### src/rtl/usart_host_ctrl_if.sv
// Register-port bundle between the host controller and one USARTn instance.
// The controller is the master; the USART register file is the slave.
interface usart_host_ctrl_if;
  logic [11:0] u_ram_Addr;
  logic        u_ramwe;
  logic        u_ramre;
  logic [7:0]  u_dbus_in;
  logic [7:0]  u_dbus_out;

  modport master (
    output u_ram_Addr, u_ramwe, u_ramre, u_dbus_in,
    input  u_dbus_out
  );

  modport slave (
    input  u_ram_Addr, u_ramwe, u_ramre, u_dbus_in,
    output u_dbus_out
  );
endinterface

### src/rtl/usart_host_ctrl.sv
// Configures a USARTn after reset, then polls UCSRnA forever, draining RX
// first and round-robin arbitrating two TX byte producers into UDRn.
module usart_host_ctrl #(
  parameter logic [11:0] UBRR_VAL  = 12'd129,
  parameter logic [7:0]  UCSRA_VAL = 8'h00,
  parameter logic [7:0]  UCSRB_VAL = 8'h18,
  parameter logic [7:0]  UCSRC_VAL = 8'h06
) (
  input  logic              cp2,
  input  logic              ireset,
  usart_host_ctrl_if.master bus,
  output logic              cfg_done,
  input  logic              tx0_req,
  input  logic              tx1_req,
  input  logic [7:0]        tx0_data,
  input  logic [7:0]        tx1_data,
  output logic              tx0_ack,
  output logic              tx1_ack,
  output logic [7:0]        rx_data,
  output logic [2:0]        rx_err,
  output logic              rx_valid
);

  localparam logic [3:0] S_CFG0 = 4'd0;
  localparam logic [3:0] S_CFG1 = 4'd1;
  localparam logic [3:0] S_CFG2 = 4'd2;
  localparam logic [3:0] S_CFG3 = 4'd3;
  localparam logic [3:0] S_CFG4 = 4'd4;
  localparam logic [3:0] S_POLL = 4'd5;
  localparam logic [3:0] S_DEC  = 4'd6;
  localparam logic [3:0] S_RXRD = 4'd7;
  localparam logic [3:0] S_TXWR = 4'd8;

  localparam logic [11:0] A_UCSRA = 12'h0C0;
  localparam logic [11:0] A_UCSRB = 12'h0C1;
  localparam logic [11:0] A_UCSRC = 12'h0C2;
  localparam logic [11:0] A_UBRRL = 12'h0C4;
  localparam logic [11:0] A_UBRRH = 12'h0C5;
  localparam logic [11:0] A_UDR   = 12'h0C6;

  logic [3:0] state_q, state_d;
  logic       active_q, active_d;
  logic       st_rxc_q, st_rxc_d;
  logic       st_udre_q, st_udre_d;
  logic [2:0] st_err_q, st_err_d;
  logic       grant_q, grant_d;
  logic       last_grant_q, last_grant_d;
  logic       cfg_done_q, cfg_done_d;
  logic [7:0] rx_data_q, rx_data_d;
  logic [2:0] rx_err_q, rx_err_d;
  logic       rx_valid_q, rx_valid_d;
  logic       arb_sel;

  // Tie goes to whoever was not granted last; a lone requester always wins.
  assign arb_sel = (tx0_req && tx1_req) ? ~last_grant_q : tx1_req;

  always_comb begin
    state_d      = state_q;
    active_d     = 1'b1;
    st_rxc_d     = st_rxc_q;
    st_udre_d    = st_udre_q;
    st_err_d     = st_err_q;
    grant_d      = grant_q;
    last_grant_d = last_grant_q;
    cfg_done_d   = cfg_done_q;
    rx_data_d    = rx_data_q;
    rx_err_d     = rx_err_q;
    rx_valid_d   = 1'b0;
    if (active_q) begin
      case (state_q)
        S_CFG0: state_d = S_CFG1;
        S_CFG1: state_d = S_CFG2;
        S_CFG2: state_d = S_CFG3;
        S_CFG3: state_d = S_CFG4;
        S_CFG4: begin
          state_d    = S_POLL;
          cfg_done_d = 1'b1;
        end
        S_POLL: begin
          st_rxc_d  = bus.u_dbus_out[7];
          st_udre_d = bus.u_dbus_out[5];
          st_err_d  = bus.u_dbus_out[4:2];
          state_d   = S_DEC;
        end
        S_DEC: begin
          // Receive first so a pending character is never overrun by TX work.
          if (st_rxc_q) begin
            state_d = S_RXRD;
          end else if (st_udre_q && (tx0_req || tx1_req)) begin
            state_d = S_TXWR;
            grant_d = arb_sel;
          end else begin
            state_d = S_POLL;
          end
        end
        S_RXRD: begin
          rx_data_d  = bus.u_dbus_out;
          rx_err_d   = st_err_q;
          rx_valid_d = 1'b1;
          state_d    = S_POLL;
        end
        S_TXWR: begin
          last_grant_d = grant_q;
          state_d      = S_POLL;
        end
        default: state_d = S_CFG0;
      endcase
    end
  end

  // Bus strobes decode straight from the state so an async reset kills them at once;
  // active_q holds the bus quiet until the first edge after release.
  always_comb begin
    bus.u_ram_Addr = 12'h000;
    bus.u_ramwe    = 1'b0;
    bus.u_ramre    = 1'b0;
    bus.u_dbus_in  = 8'h00;
    tx0_ack        = 1'b0;
    tx1_ack        = 1'b0;
    if (active_q) begin
      case (state_q)
        S_CFG0: begin
          bus.u_ram_Addr = A_UBRRH;
          bus.u_ramwe    = 1'b1;
          bus.u_dbus_in  = {4'b0000, UBRR_VAL[11:8]};
        end
        S_CFG1: begin
          bus.u_ram_Addr = A_UBRRL;
          bus.u_ramwe    = 1'b1;
          bus.u_dbus_in  = UBRR_VAL[7:0];
        end
        S_CFG2: begin
          bus.u_ram_Addr = A_UCSRA;
          bus.u_ramwe    = 1'b1;
          bus.u_dbus_in  = UCSRA_VAL;
        end
        S_CFG3: begin
          bus.u_ram_Addr = A_UCSRC;
          bus.u_ramwe    = 1'b1;
          bus.u_dbus_in  = UCSRC_VAL;
        end
        S_CFG4: begin
          bus.u_ram_Addr = A_UCSRB;
          bus.u_ramwe    = 1'b1;
          bus.u_dbus_in  = UCSRB_VAL;
        end
        S_POLL: begin
          bus.u_ram_Addr = A_UCSRA;
          bus.u_ramre    = 1'b1;
        end
        S_RXRD: begin
          bus.u_ram_Addr = A_UDR;
          bus.u_ramre    = 1'b1;
        end
        S_TXWR: begin
          bus.u_ram_Addr = A_UDR;
          bus.u_ramwe    = 1'b1;
          bus.u_dbus_in  = grant_q ? tx1_data : tx0_data;
          tx0_ack        = ~grant_q;
          tx1_ack        = grant_q;
        end
        default: ;
      endcase
    end
  end

  always_ff @(posedge cp2 or negedge ireset) begin
    if (!ireset) begin
      state_q      <= S_CFG0;
      active_q     <= 1'b0;
      st_rxc_q     <= 1'b0;
      st_udre_q    <= 1'b0;
      st_err_q     <= 3'b000;
      grant_q      <= 1'b0;
      last_grant_q <= 1'b1;
      cfg_done_q   <= 1'b0;
      rx_data_q    <= 8'h00;
      rx_err_q     <= 3'b000;
      rx_valid_q   <= 1'b0;
    end else begin
      state_q      <= state_d;
      active_q     <= active_d;
      st_rxc_q     <= st_rxc_d;
      st_udre_q    <= st_udre_d;
      st_err_q     <= st_err_d;
      grant_q      <= grant_d;
      last_grant_q <= last_grant_d;
      cfg_done_q   <= cfg_done_d;
      rx_data_q    <= rx_data_d;
      rx_err_q     <= rx_err_d;
      rx_valid_q   <= rx_valid_d;
    end
  end

  assign cfg_done = cfg_done_q;
  assign rx_data  = rx_data_q;
  assign rx_err   = rx_err_q;
  assign rx_valid = rx_valid_q;

endmodule

### src/flat_wrapper.sv
// flat-port wrapper written by rule: the top's interface ports become plain ports
module usart_host_ctrl_flat 
#(
  parameter logic [11:0] UBRR_VAL  = 12'd129,
  parameter logic [7:0]  UCSRA_VAL = 8'h00,
  parameter logic [7:0]  UCSRB_VAL = 8'h18,
  parameter logic [7:0]  UCSRC_VAL = 8'h06
)
  (cp2, ireset, cfg_done, tx0_req, tx1_req, tx0_data, tx1_data, tx0_ack, tx1_ack, rx_data, rx_err, rx_valid, bus_u_ram_Addr, bus_u_ramwe, bus_u_ramre, bus_u_dbus_in, bus_u_dbus_out);
  usart_host_ctrl_if bus_i ();
  input  logic cp2;
  input  logic ireset;
  output logic cfg_done;
  input  logic tx0_req;
  input  logic tx1_req;
  input  logic [7:0] tx0_data;
  input  logic [7:0] tx1_data;
  output logic tx0_ack;
  output logic tx1_ack;
  output logic [7:0] rx_data;
  output logic [2:0] rx_err;
  output logic rx_valid;
  output wire logic [$bits(bus_i.u_ram_Addr)-1:0] bus_u_ram_Addr;
  output wire logic [$bits(bus_i.u_ramwe)-1:0] bus_u_ramwe;
  output wire logic [$bits(bus_i.u_ramre)-1:0] bus_u_ramre;
  output wire logic [$bits(bus_i.u_dbus_in)-1:0] bus_u_dbus_in;
  input wire logic [$bits(bus_i.u_dbus_out)-1:0] bus_u_dbus_out;
  assign bus_u_ram_Addr = bus_i.u_ram_Addr;
  assign bus_u_ramwe = bus_i.u_ramwe;
  assign bus_u_ramre = bus_i.u_ramre;
  assign bus_u_dbus_in = bus_i.u_dbus_in;
  assign bus_i.u_dbus_out = bus_u_dbus_out;
  usart_host_ctrl #(.UBRR_VAL(UBRR_VAL), .UCSRA_VAL(UCSRA_VAL), .UCSRB_VAL(UCSRB_VAL), .UCSRC_VAL(UCSRC_VAL)) u_core (.cp2(cp2), .ireset(ireset), .bus(bus_i), .cfg_done(cfg_done), .tx0_req(tx0_req), .tx1_req(tx1_req), .tx0_data(tx0_data), .tx1_data(tx1_data), .tx0_ack(tx0_ack), .tx1_ack(tx1_ack), .rx_data(rx_data), .rx_err(rx_err), .rx_valid(rx_valid));
endmodule
### config.mk
export PLATFORM = ihp-sg13g2
export DESIGN_NAME = usart_host_ctrl_flat
export DESIGN_NICKNAME = d
export VERILOG_FILES = /design/src/rtl/usart_host_ctrl_if.sv /design/src/rtl/usart_host_ctrl.sv /design/src/flat_wrapper.sv
export SDC_FILE = /design/constraint.sdc
export NUM_CORES = 1
export LEC_CHECK = 0
export ABC_CLOCK_PERIOD_IN_PS = 1800
export BUFFER_PORTS_ARGS = -buffer_cell sg13g2_buf_2
export CAP_MARGIN = 20
export CORE_MARGIN = 22
export CORE_UTILIZATION = 52
export DETAILED_ROUTE_END_ITERATION = 10
export PLACE_DENSITY = 0.85
export SLEW_MARGIN = 20
export SYNTH_ARGS = -nofsm -noshare
export SYNTH_HDL_FRONTEND = slang
export SYNTH_SLANG_ARGS = --single-unit
### constraint.sdc
create_clock -name cp2 -period 1.8 [get_ports cp2]
set_input_delay 0.36 -clock cp2 [delete_from_list [all_inputs] [get_ports cp2]]
set_output_delay 0.36 -clock cp2 [all_outputs]
set_load 0.1 [all_outputs]
==> results_dict.tcl, run 1 <==
set metrics [dict create \
    worst_pin_slew_ns 0.225 \
    timing.fmax_ghz 0.592 \
    crit_chain "buf_1 -> nor2_1 -> nand3_1 -> o21ai_1 -> and2_1 -> buf_2" \
    path_clk_slew_ns 0.07 \
    synth-xor-area-share 0 \
    antenna_cells 0 \
    synth_comb_area_leader "simple AND/OR/NAND/NOR gates" \
    reg2reg_setup_slack_ns 0.61 \
    row_count 18 \
    tritoncts "done" \
    endpoint_kind "output port" \
    cts_resized 0 \
    power_density_nw_per_um2 896 \
    nWellTaps 0 \
    final_nets 238 \
    synth.area.mux_share 0.147 \
    place_area_sq_um 2990 \
    avgRoutedWirePerCell_microns 26.1 \
    r2r_cells 4 \
    drive_gt1_frac 0.308 \
    dieArea_sq_um 12700 \
    grt_pass1_vias 1216 \
    skew_ns 0.00672 \
    synthSimpleGateAreaFrac 0.174 \
    p_leak_nw 122 \
    gp_congestion 0.522 \
    synth_area_leaders "dfrbpq_1 50%, mux2_1 15%, o21ai_1 4.4%" \
    slowest_stage "dfrbpq_1" \
    ys_warn_count 1 \
    ant_nets 0 \
    setup_violations 0 \
    grt_max_degree 9 \
    drt_iter0_markers 57 \
    final_area_sq_um 3050 \
    initial_core_util 0.528 \
    route.metal3.wl_microns 2010 \
    coreArea_sq_um 4670 \
    arrival_ns 1.33 \
    utilization 0.653 \
    num_vias 1208 \
    dpl.hpwl_microns 4580 \
    area_growth_syn_to_layout_pct 23.5 \
    ctsHoldBuffers 0 \
    hold_violations 0 \
    numPortBuffers 57 \
    fillers 231 \
    wl_metal4_microns 213 \
    cp_max_fo 8 \
    whs_ns 0.304 \
    synth_top_area_cell "dfrbpq_1" \
    critical_path_buf_inv_count 2 \
    fin_crit_ns 1.69 \
    die_h_microns 113 \
    worstHoldEndpoint "u_core.cfg_done$_DFFE_PN0P_" \
    pin_count 65 \
    drt-metal2-wl_microns 3280 \
    grt_usage 0.0595 \
    synth.avg_cell_area_sq_um 17.1 \
    peakVddDrop_mv 6.35 \
    synthDistinctLibCells 26 \
    period_share 0.939 \
    synth_compound_area_frac 0.101 \
    ys_ff_latch 25 \
    die_x_microns 113 \
    htree_levels 2 \
    min-delay-start "u_core.cfg_done$_DFFE_PN0P_" \
    yosys-top-cells-count "25 x dfrbpq_1, 20 x mux2_1, 12 x buf_1, 12 x o21ai_1, 11 x and2_1" \
    status "completed" \
    r2r_start "u_core.state_q[1]$_DFFE_PN0P_" \
    yosysMostFrequentCell "dfrbpq_1" \
    cap_viol_max_count 0 \
    ys_seq_area_frac 0.496 \
    wl_microns 5500 \
    antenna_found_initial 0 \
    ctsLongestPathBuffers 2 \
    synthCells 144 \
    cts_root_buf "buf_2" \
    critPathRequiredTime_ns 1.44 \
    startpoint_type "flip-flop" \
    synth_flop_cell "dfrbpq_1" \
    slew_headroom 0.910 \
    cpPeakStageDelay_ns 0.26 \
    drv_slew 0 \
    critPathTopFamily "simple AND/OR/NAND/NOR gates" \
    overflow 0 \
    numCtsBuffers 5 \
    clock-sinks 25 \
    hold_path_depth 1 \
    power.total_mw 2.73 \
    drv_fanout 0 \
    synth_top_area_frac 0.496 \
    post-route-drc-count 0 \
    postCtsSetupRepairBufs 0 \
    vias_per_cell 5.73 \
    dr.pass1.iters 4 \
    setup.worst_path.class "flip-flop to output port" \
    syn_area_sq_um 2470 \
    timing.rr.end "u_core.st_err_q[0]$_DFFE_PN0P_" \
    grt_pass1_wl_microns 8140 \
    setup_tns_ns 0 \
    insertion_delay_ns 0.20 \
    hold_class "flip-flop to flip-flop" \
    rsz0062_at_grt "no" \
]
worst max path at each step:
stage / start / end / slack, ns / cells after the start
after detailed placement: u_core.state_q[2]$_DFFE_PN0P_ / bus_u_dbus_in[2] / 0.38 / 6
after global placement: u_core.state_q[1]$_DFFE_PN0P_ / bus_u_ramre / 0.42 / 5
final: u_core.state_q[2]$_DFFE_PN0P_ / bus_u_dbus_in[2] / 0.11 / 6
after floorplan: u_core.state_q[0]$_DFFE_PN0P_ / bus_u_dbus_in[3] / 0.08 / 5
after CTS: u_core.state_q[2]$_DFFE_PN0P_ / bus_u_dbus_in[2] / 0.13 / 6
after global routing: u_core.state_q[2]$_DFFE_PN0P_ / bus_u_dbus_in[2] / 0.004 / 6
worst reg2reg max path, stage delays in order, from the launching register on:
cell and delay, ns:
dfrbpq_1 0.27, buf_1 0.14, nor2_1 0.17, and3_1 0.30, mux2_1 0.21
placed cells by master (no fill, tap or decap), types with 7 or more instances in the layout:
cell and n:
a21oi_1 8, buf_1 12, dfrbpq_1 25, tielo 7, o21ai_1 12, inv_1 11, mux2_1 20, and2_1 11
nor2_1 7, nand2b_1 7, buf_2 61
cell type report:
class                   instances  area [sq um]  area share
inverters                       8          43.5      0.0143
clock inverters                 3          16.3     0.00536
flip-flops and latches         25          1220       0.402
repair buffers                 69           619       0.203
multi-input cells              93          1040       0.342
tie cells                       8          58.1      0.0190
clock buffers                   5          45.4      0.0149
layer usage:
metal | GRT usage | part of all wire
Metal2 | 0.172 | 0.60
Metal5 | 0 | 0
Metal3 | 0.0793 | 0.37
Metal4 | 0 | 0.039
stage by stage:
stage               worst slack [ns]  cells
floorplan                     0.0796    150
global placement               0.420    203
detailed placement             0.375    203
CTS                            0.130    211
global route                 0.00383    211
finish                         0.110    211
power by group:
group / internal, mW / switching [mW]
clock network: 0.0609 / 0.114
registers: 1.05 / 0.104
logic: 0.387 / 1.01
total: 1.50 / 1.23
registers in the layout, summed over array words and instances, names as in the netlist:
name / count
u_core.last_grant_q: 1
u_core.grant_q: 1
u_core.rx_err: 3
u_core.st_udre_q: 1
u_core.st_err_q: 3
u_core.state_q: 4
u_core.active_q: 1
u_core.st_rxc_q: 1
u_core.rx_valid: 1
u_core.cfg_done: 1
u_core.rx_data: 8
cells by family (layout without fill, tap and decap cells):
group	Yosys count	count (layout)
buffers and inverters	24	85
AOI/OAI and AO/OA	26	26
and+or+nand+nor	47	47
muxes	20	20
other	2	8
DFF	25	25
Power figures use the tool's default switching activity.
==> run 2: changes to the inputs <==
--- a/config.mk
+++ b/config.mk
@@ -5,13 +5,15 @@
 export SDC_FILE = /design/constraint.sdc
 export NUM_CORES = 1
 export LEC_CHECK = 0
-export ABC_CLOCK_PERIOD_IN_PS = 1800
+export ABC_CLOCK_PERIOD_IN_PS = 2140
 export BUFFER_PORTS_ARGS = -buffer_cell sg13g2_buf_2
 export CAP_MARGIN = 20
 export CORE_MARGIN = 22
 export CORE_UTILIZATION = 52
 export DETAILED_ROUTE_END_ITERATION = 10
+export MAX_ROUTING_LAYER = Metal4
 export PLACE_DENSITY = 0.85
+export SKIP_CTS_REPAIR_TIMING = 1
 export SLEW_MARGIN = 20
 export SYNTH_ARGS = -nofsm -noshare
 export SYNTH_HDL_FRONTEND = slang
==> constraint.sdc (replaced) <==
create_clock -name cp2 -period 2.14 [get_ports cp2]
set_input_delay 0.428 -clock cp2 [delete_from_list [all_inputs] [get_ports cp2]]
set_output_delay 0.428 -clock cp2 [all_outputs]
set_load 0.1 [all_outputs]
==> results_dict.tcl, run 2 (synthesis gave the netlist of run 1 again) <==
set metrics [dict create \
    peakVddDrop_mv 4.96 \
    r2r_start "u_core.active_q$_DFF_PN0_" \
    hold_violations 0 \
    cts_root_buf "buf_2" \
    row_count 18 \
    fin_ws_ns 0.283 \
    final_common_cell "buf_2" \
    ant_nets 0 \
    setup_violations 0 \
    largest_reg_flops 8 \
    gp_congestion 0.648 \
    die_x_microns 113 \
    endpoint_kind "output port" \
    slew_headroom 0.873 \
    utilization 0.648 \
    grt_max_degree 9 \
    post-route-drc-count 0 \
    worstHoldEndpoint "u_core.cfg_done$_DFFE_PN0P_" \
    drive_gt1_frac 0.310 \
    clock-sinks 25 \
    dieArea_sq_um 12700 \
    num_vias 1196 \
    r2r_cells 4 \
    drt_iter0_markers 76 \
    cap_viol_max_count 0 \
    power_density_nw_per_um2 754 \
    wl_microns 5650 \
    min-delay-start "u_core.cfg_done$_DFFE_PN0P_" \
    startpoint_type "flip-flop" \
    insertion_delay_ns 0.20 \
    initial_core_util 0.528 \
    post-place-ws_ns 0.532 \
    timing.rr.end "u_core.rx_data[2]$_DFFE_PN0P_" \
    drv_fanout 0 \
    pin_count 65 \
    fin_crit_ns 1.86 \
    setup.worst_path.class "flip-flop to output port" \
    vias_per_cell 5.70 \
    hold_class "flip-flop to flip-flop" \
    grt_pass1_vias 1239 \
    worst_pin_slew_ns 0.320 \
    critPathRequiredTime_ns 1.71 \
    hold_path_depth 1 \
    numPortBuffers 57 \
    drv_slew 0 \
    antenna_cells 0 \
    overflow 0 \
    htree_levels 2 \
    grt_pass1_wl_microns 8500 \
    whs_ns 0.301 \
    cp_max_fo 7 \
    avgRoutedWirePerCell_microns 26.9 \
    dr.pass1.iters 4 \
    setup_tns_ns 0 \
    p_leak_nw 124 \
    tritoncts "done" \
    arrival_ns 1.43 \
    coreArea_sq_um 4670 \
    die_h_microns 113 \
    reg2reg_setup_slack_ns 0.81 \
    path_clk_slew_ns 0.07 \
    grt_usage 0.0860 \
    skew_ns 0.00610 \
    antenna_found_initial 0 \
    final_cell_mix "62 x buf_2, 25 x dfrbpq_1, 20 x mux2_1, 12 x o21ai_1" \
    ctsLongestPathBuffers 2 \
    dpl.hpwl_microns 4760 \
    numCtsBuffers 5 \
    area_growth_syn_to_layout_pct 22.6 \
    final_nets 237 \
    rsz0062_at_grt "no" \
    nWellTaps 0 \
    status "completed" \
    timing.fmax_ghz 0.539 \
    period_share 0.868 \
]
## run 2: cell types whose count changed in the layout (fill, tap and decap cells not counted), sizes merged
cell  previous run  this run
buf             74        73
## run 2: worst max-delay path, stage by stage (launching register included)
cell and delay [ns]:
dfrbpq_1 0.24, buf_1 0.15, nor3_2 0.16, and2_1 0.18, nand2_2 0.14, o21ai_1 0.13, buf_2 0.24
## run 2: per-layer routing
layer   global-route usage  wire length [microns]  up-vias  share of wire
Metal3              0.0813                   2040       52           0.36
Metal2               0.175                   3340      523           0.59
Metal1                   -                      -      621              -
Metal4             0.00272                    274        0          0.048
Metal5                   -                      0        -              0
## run 2: area by class of cell
| type | count | area (sq um) |
|---|---|---|
| Sequential cell | 25 | 1220 |
| Multi-Input combinational cell | 93 | 1040 |
| Fill cell | 232 | 1640 |
| Clock buffer | 5 | 45.4 |
| Clock inverter | 3 | 16.3 |
| Tie cell | 8 | 58.1 |
| Timing Repair Buffer | 68 | 597 |
| Inverter | 8 | 43.5 |
## run 2: worst max-delay path by stage
stage                                             start               end  slack (ns)  depth (start not counted)
after floorplan           u_core.state_q[0]$_DFFE_PN0P_  bus_u_dbus_in[3]        0.35                          5
after global placement    u_core.state_q[1]$_DFFE_PN0P_       bus_u_ramre        0.62                          5
after detailed placement  u_core.state_q[1]$_DFFE_PN0P_  bus_u_dbus_in[4]        0.53                          6
after CTS                 u_core.state_q[1]$_DFFE_PN0P_  bus_u_dbus_in[4]        0.29                          6
after global routing      u_core.state_q[1]$_DFFE_PN0P_  bus_u_dbus_in[4]        0.18                          6
final                     u_core.state_q[1]$_DFFE_PN0P_  bus_u_dbus_in[4]        0.28                          6
## run 2: power breakdown
part,internal (mW),switching [mW]
Clock,0.0513,0.0962
Combinational,0.310,0.856
Sequential,0.886,0.0811
## run 2: per-stage QoR
stage / power [mW] / cell area [sq um] / cells
after CTS: 2.29 / 3030 / 210
after floorplan: 1.93 / 2510 / 150
after detailed placement: 2.15 / 2960 / 202
after global placement: 2.11 / 2960 / 202
after global routing: 2.38 / 3030 / 210
final: 2.28 / 3030 / 210
==> run 3: changes to the inputs <==
--- a/config.mk
+++ b/config.mk
@@ -13,6 +13,7 @@
 export DETAILED_ROUTE_END_ITERATION = 10
 export MAX_ROUTING_LAYER = Metal4
 export PLACE_DENSITY = 0.85
+export RECOVER_POWER = 50
 export SKIP_CTS_REPAIR_TIMING = 1
 export SLEW_MARGIN = 20
 export SYNTH_ARGS = -nofsm -noshare
==> results_dict.tcl, run 3 (synthesis gave the netlist of run 1 again) <==
set metrics [dict create \
    drt_iter0_markers 65 \
    critPathRequiredTime_ns 1.71 \
    insertion_delay_ns 0.20 \
    fillers 238 \
    dieArea_sq_um 12700 \
    cpPeakStageDelay_ns 0.36 \
    grt_usage 0.0860 \
    timing.fmax_ghz 0.526 \
    ant_nets 0 \
    post-place-ws_ns 0.532 \
    ctsLongestPathBuffers 2 \
    slowest_stage "nand4_1" \
    rsz0062_at_grt "no" \
    timing.rr.end "u_core.rx_data[2]$_DFFE_PN0P_" \
    fin_ws_ns 0.240 \
    startpoint_type "flip-flop" \
    critical_path.startpoint "u_core.active_q$_DFF_PN0_" \
    tritoncts "done" \
    grt_pass1_vias 1239 \
    avgRoutedWirePerCell_microns 26.9 \
    worst_pin_slew_ns 0.430 \
    clock-sinks 25 \
    gp_congestion 0.648 \
    nWellTaps 0 \
    fin_crit_ns 1.90 \
    hold_violations 0 \
    antenna_cells 0 \
    num_vias 1198 \
    die_h_microns 113 \
    r2r_start "u_core.active_q$_DFF_PN0_" \
    post-route-drc-count 0 \
    power.total_mw 2.26 \
    skew_ns 0.00613 \
    setup.worst_path.class "flip-flop to output port" \
    coreArea_sq_um 4670 \
    p_leak_nw 123 \
    cap_viol_max_count 0 \
    largest_reg_flops 8 \
    grt_pass1_wl_microns 8500 \
    drv_slew 0 \
    dp.cells 202 \
    peakVddDrop_mv 4.96 \
    status "completed" \
    drv_fanout 0 \
    reg2reg_setup_slack_ns 0.71 \
    final_nets 237 \
    final_cell_mix "53 x buf_2, 25 x dfrbpq_1, 20 x mux2_1, 20 x buf_1, 12 x o21ai_1" \
    htree_levels 2 \
    r2r_cells 4 \
    hold_class "flip-flop to flip-flop" \
    vias_per_cell 5.70 \
    dpl.hpwl_microns 4760 \
    numPortBuffers 57 \
    layout.cells.non_filler 210 \
    crit_end "bus_u_ramre" \
    area_growth_syn_to_layout_pct 21.8 \
    initial_core_util 0.528 \
    grt_max_degree 9 \
    row_count 18 \
    wl_microns 5650 \
    cts_root_buf "buf_2" \
    pin_count 65 \
    setup_violations 0 \
    slew_headroom 0.828 \
    utilization 0.644 \
    antenna_found_initial 0 \
    die_x_microns 113 \
    path_clk_slew_ns 0.07 \
    power_density_nw_per_um2 753 \
    final_common_cell "buf_2" \
    overflow 0 \
    setup_tns_ns 0 \
    crit_chain "nor2b_1 -> nand4_1 -> inv_1 -> or2_1 -> buf_2" \
    dr.pass1.iters 4 \
    numCtsBuffers 5 \
    arrival_ns 1.47 \
    drive_gt1_frac 0.262 \
    cp_max_fo 7 \
    period_share 0.888 \
    endpoint_kind "output port" \
]
[run 3: cell types whose count changed in the layout (fill, tap and decap cells not counted)]
cell,delta
nor2b_1,+1
buf_1,+9
nor2b_2,-1
buf_2,-9
[run 3: critical path: cells and delay by family, from the launching register on]
family | cells | cell delay, ns
buffers and inverters | 2 | 0.30
and+or+nand+nor | 3 | 0.71
DFF | 1 | 0.26
[run 3: per-layer routing]
metal / routed length (microns) / vias to the layer above / track usage
Metal3: 2050 / 50 / 0.0813
Metal4: 268 / 0 / 0.00272
Metal5: 0 / - / -
Metal2: 3330 / 527 / 0.175
Metal1: - / 621 / -
[run 3: power by group]
part	total, mW	internal (mW)	switching [mW]
clock	0.147	0.0512	0.0960
combinational	1.15	0.296	0.856
sequential	0.966	0.886	0.0797
[run 3: worst min-delay path by stage]
| stage | cells after the start | slack [ns] | to | from |
|---|---|---|---|---|
| CTS | 1 | 0.30 | u_core.cfg_done$_DFFE_PN0P_ | u_core.cfg_done$_DFFE_PN0P_ |
| global placement | 1 | 0.27 | u_core.cfg_done$_DFFE_PN0P_ | u_core.cfg_done$_DFFE_PN0P_ |
| floorplan | 1 | 0.30 | u_core.st_udre_q$_DFFE_PN0P_ | u_core.st_udre_q$_DFFE_PN0P_ |
| detailed placement | 1 | 0.29 | u_core.cfg_done$_DFFE_PN0P_ | u_core.cfg_done$_DFFE_PN0P_ |
| finish | 1 | 0.30 | u_core.cfg_done$_DFFE_PN0P_ | u_core.cfg_done$_DFFE_PN0P_ |
| global route | 1 | 0.32 | u_core.cfg_done$_DFFE_PN0P_ | u_core.cfg_done$_DFFE_PN0P_ |
[run 3: layout make-up]
cell class | instances | area [sq um] | share of cell area
timing repair buffer | 68 | 581 | 0.193
multi-input combinational | 93 | 1040 | 0.345
clock buffer | 5 | 45.4 | 0.0151
tie | 8 | 58.1 | 0.0193
sequential | 25 | 1220 | 0.407
inverter | 8 | 43.5 | 0.0145
clock inverter | 3 | 16.3 | 0.00543
[run 3: per-stage QoR]
| stage | hold slack (ns) | cell area, sq um |
|---|---|---|
| 2_1_floorplan | 0.297 | 2510 |
| 3_3_place_gp | 0.273 | 2960 |
| 3_5_place_dp | 0.287 | 2960 |
| 4_1_cts | 0.304 | 3030 |
| 5_1_grt | 0.322 | 3010 |
| 6_report | 0.299 | 3010 |
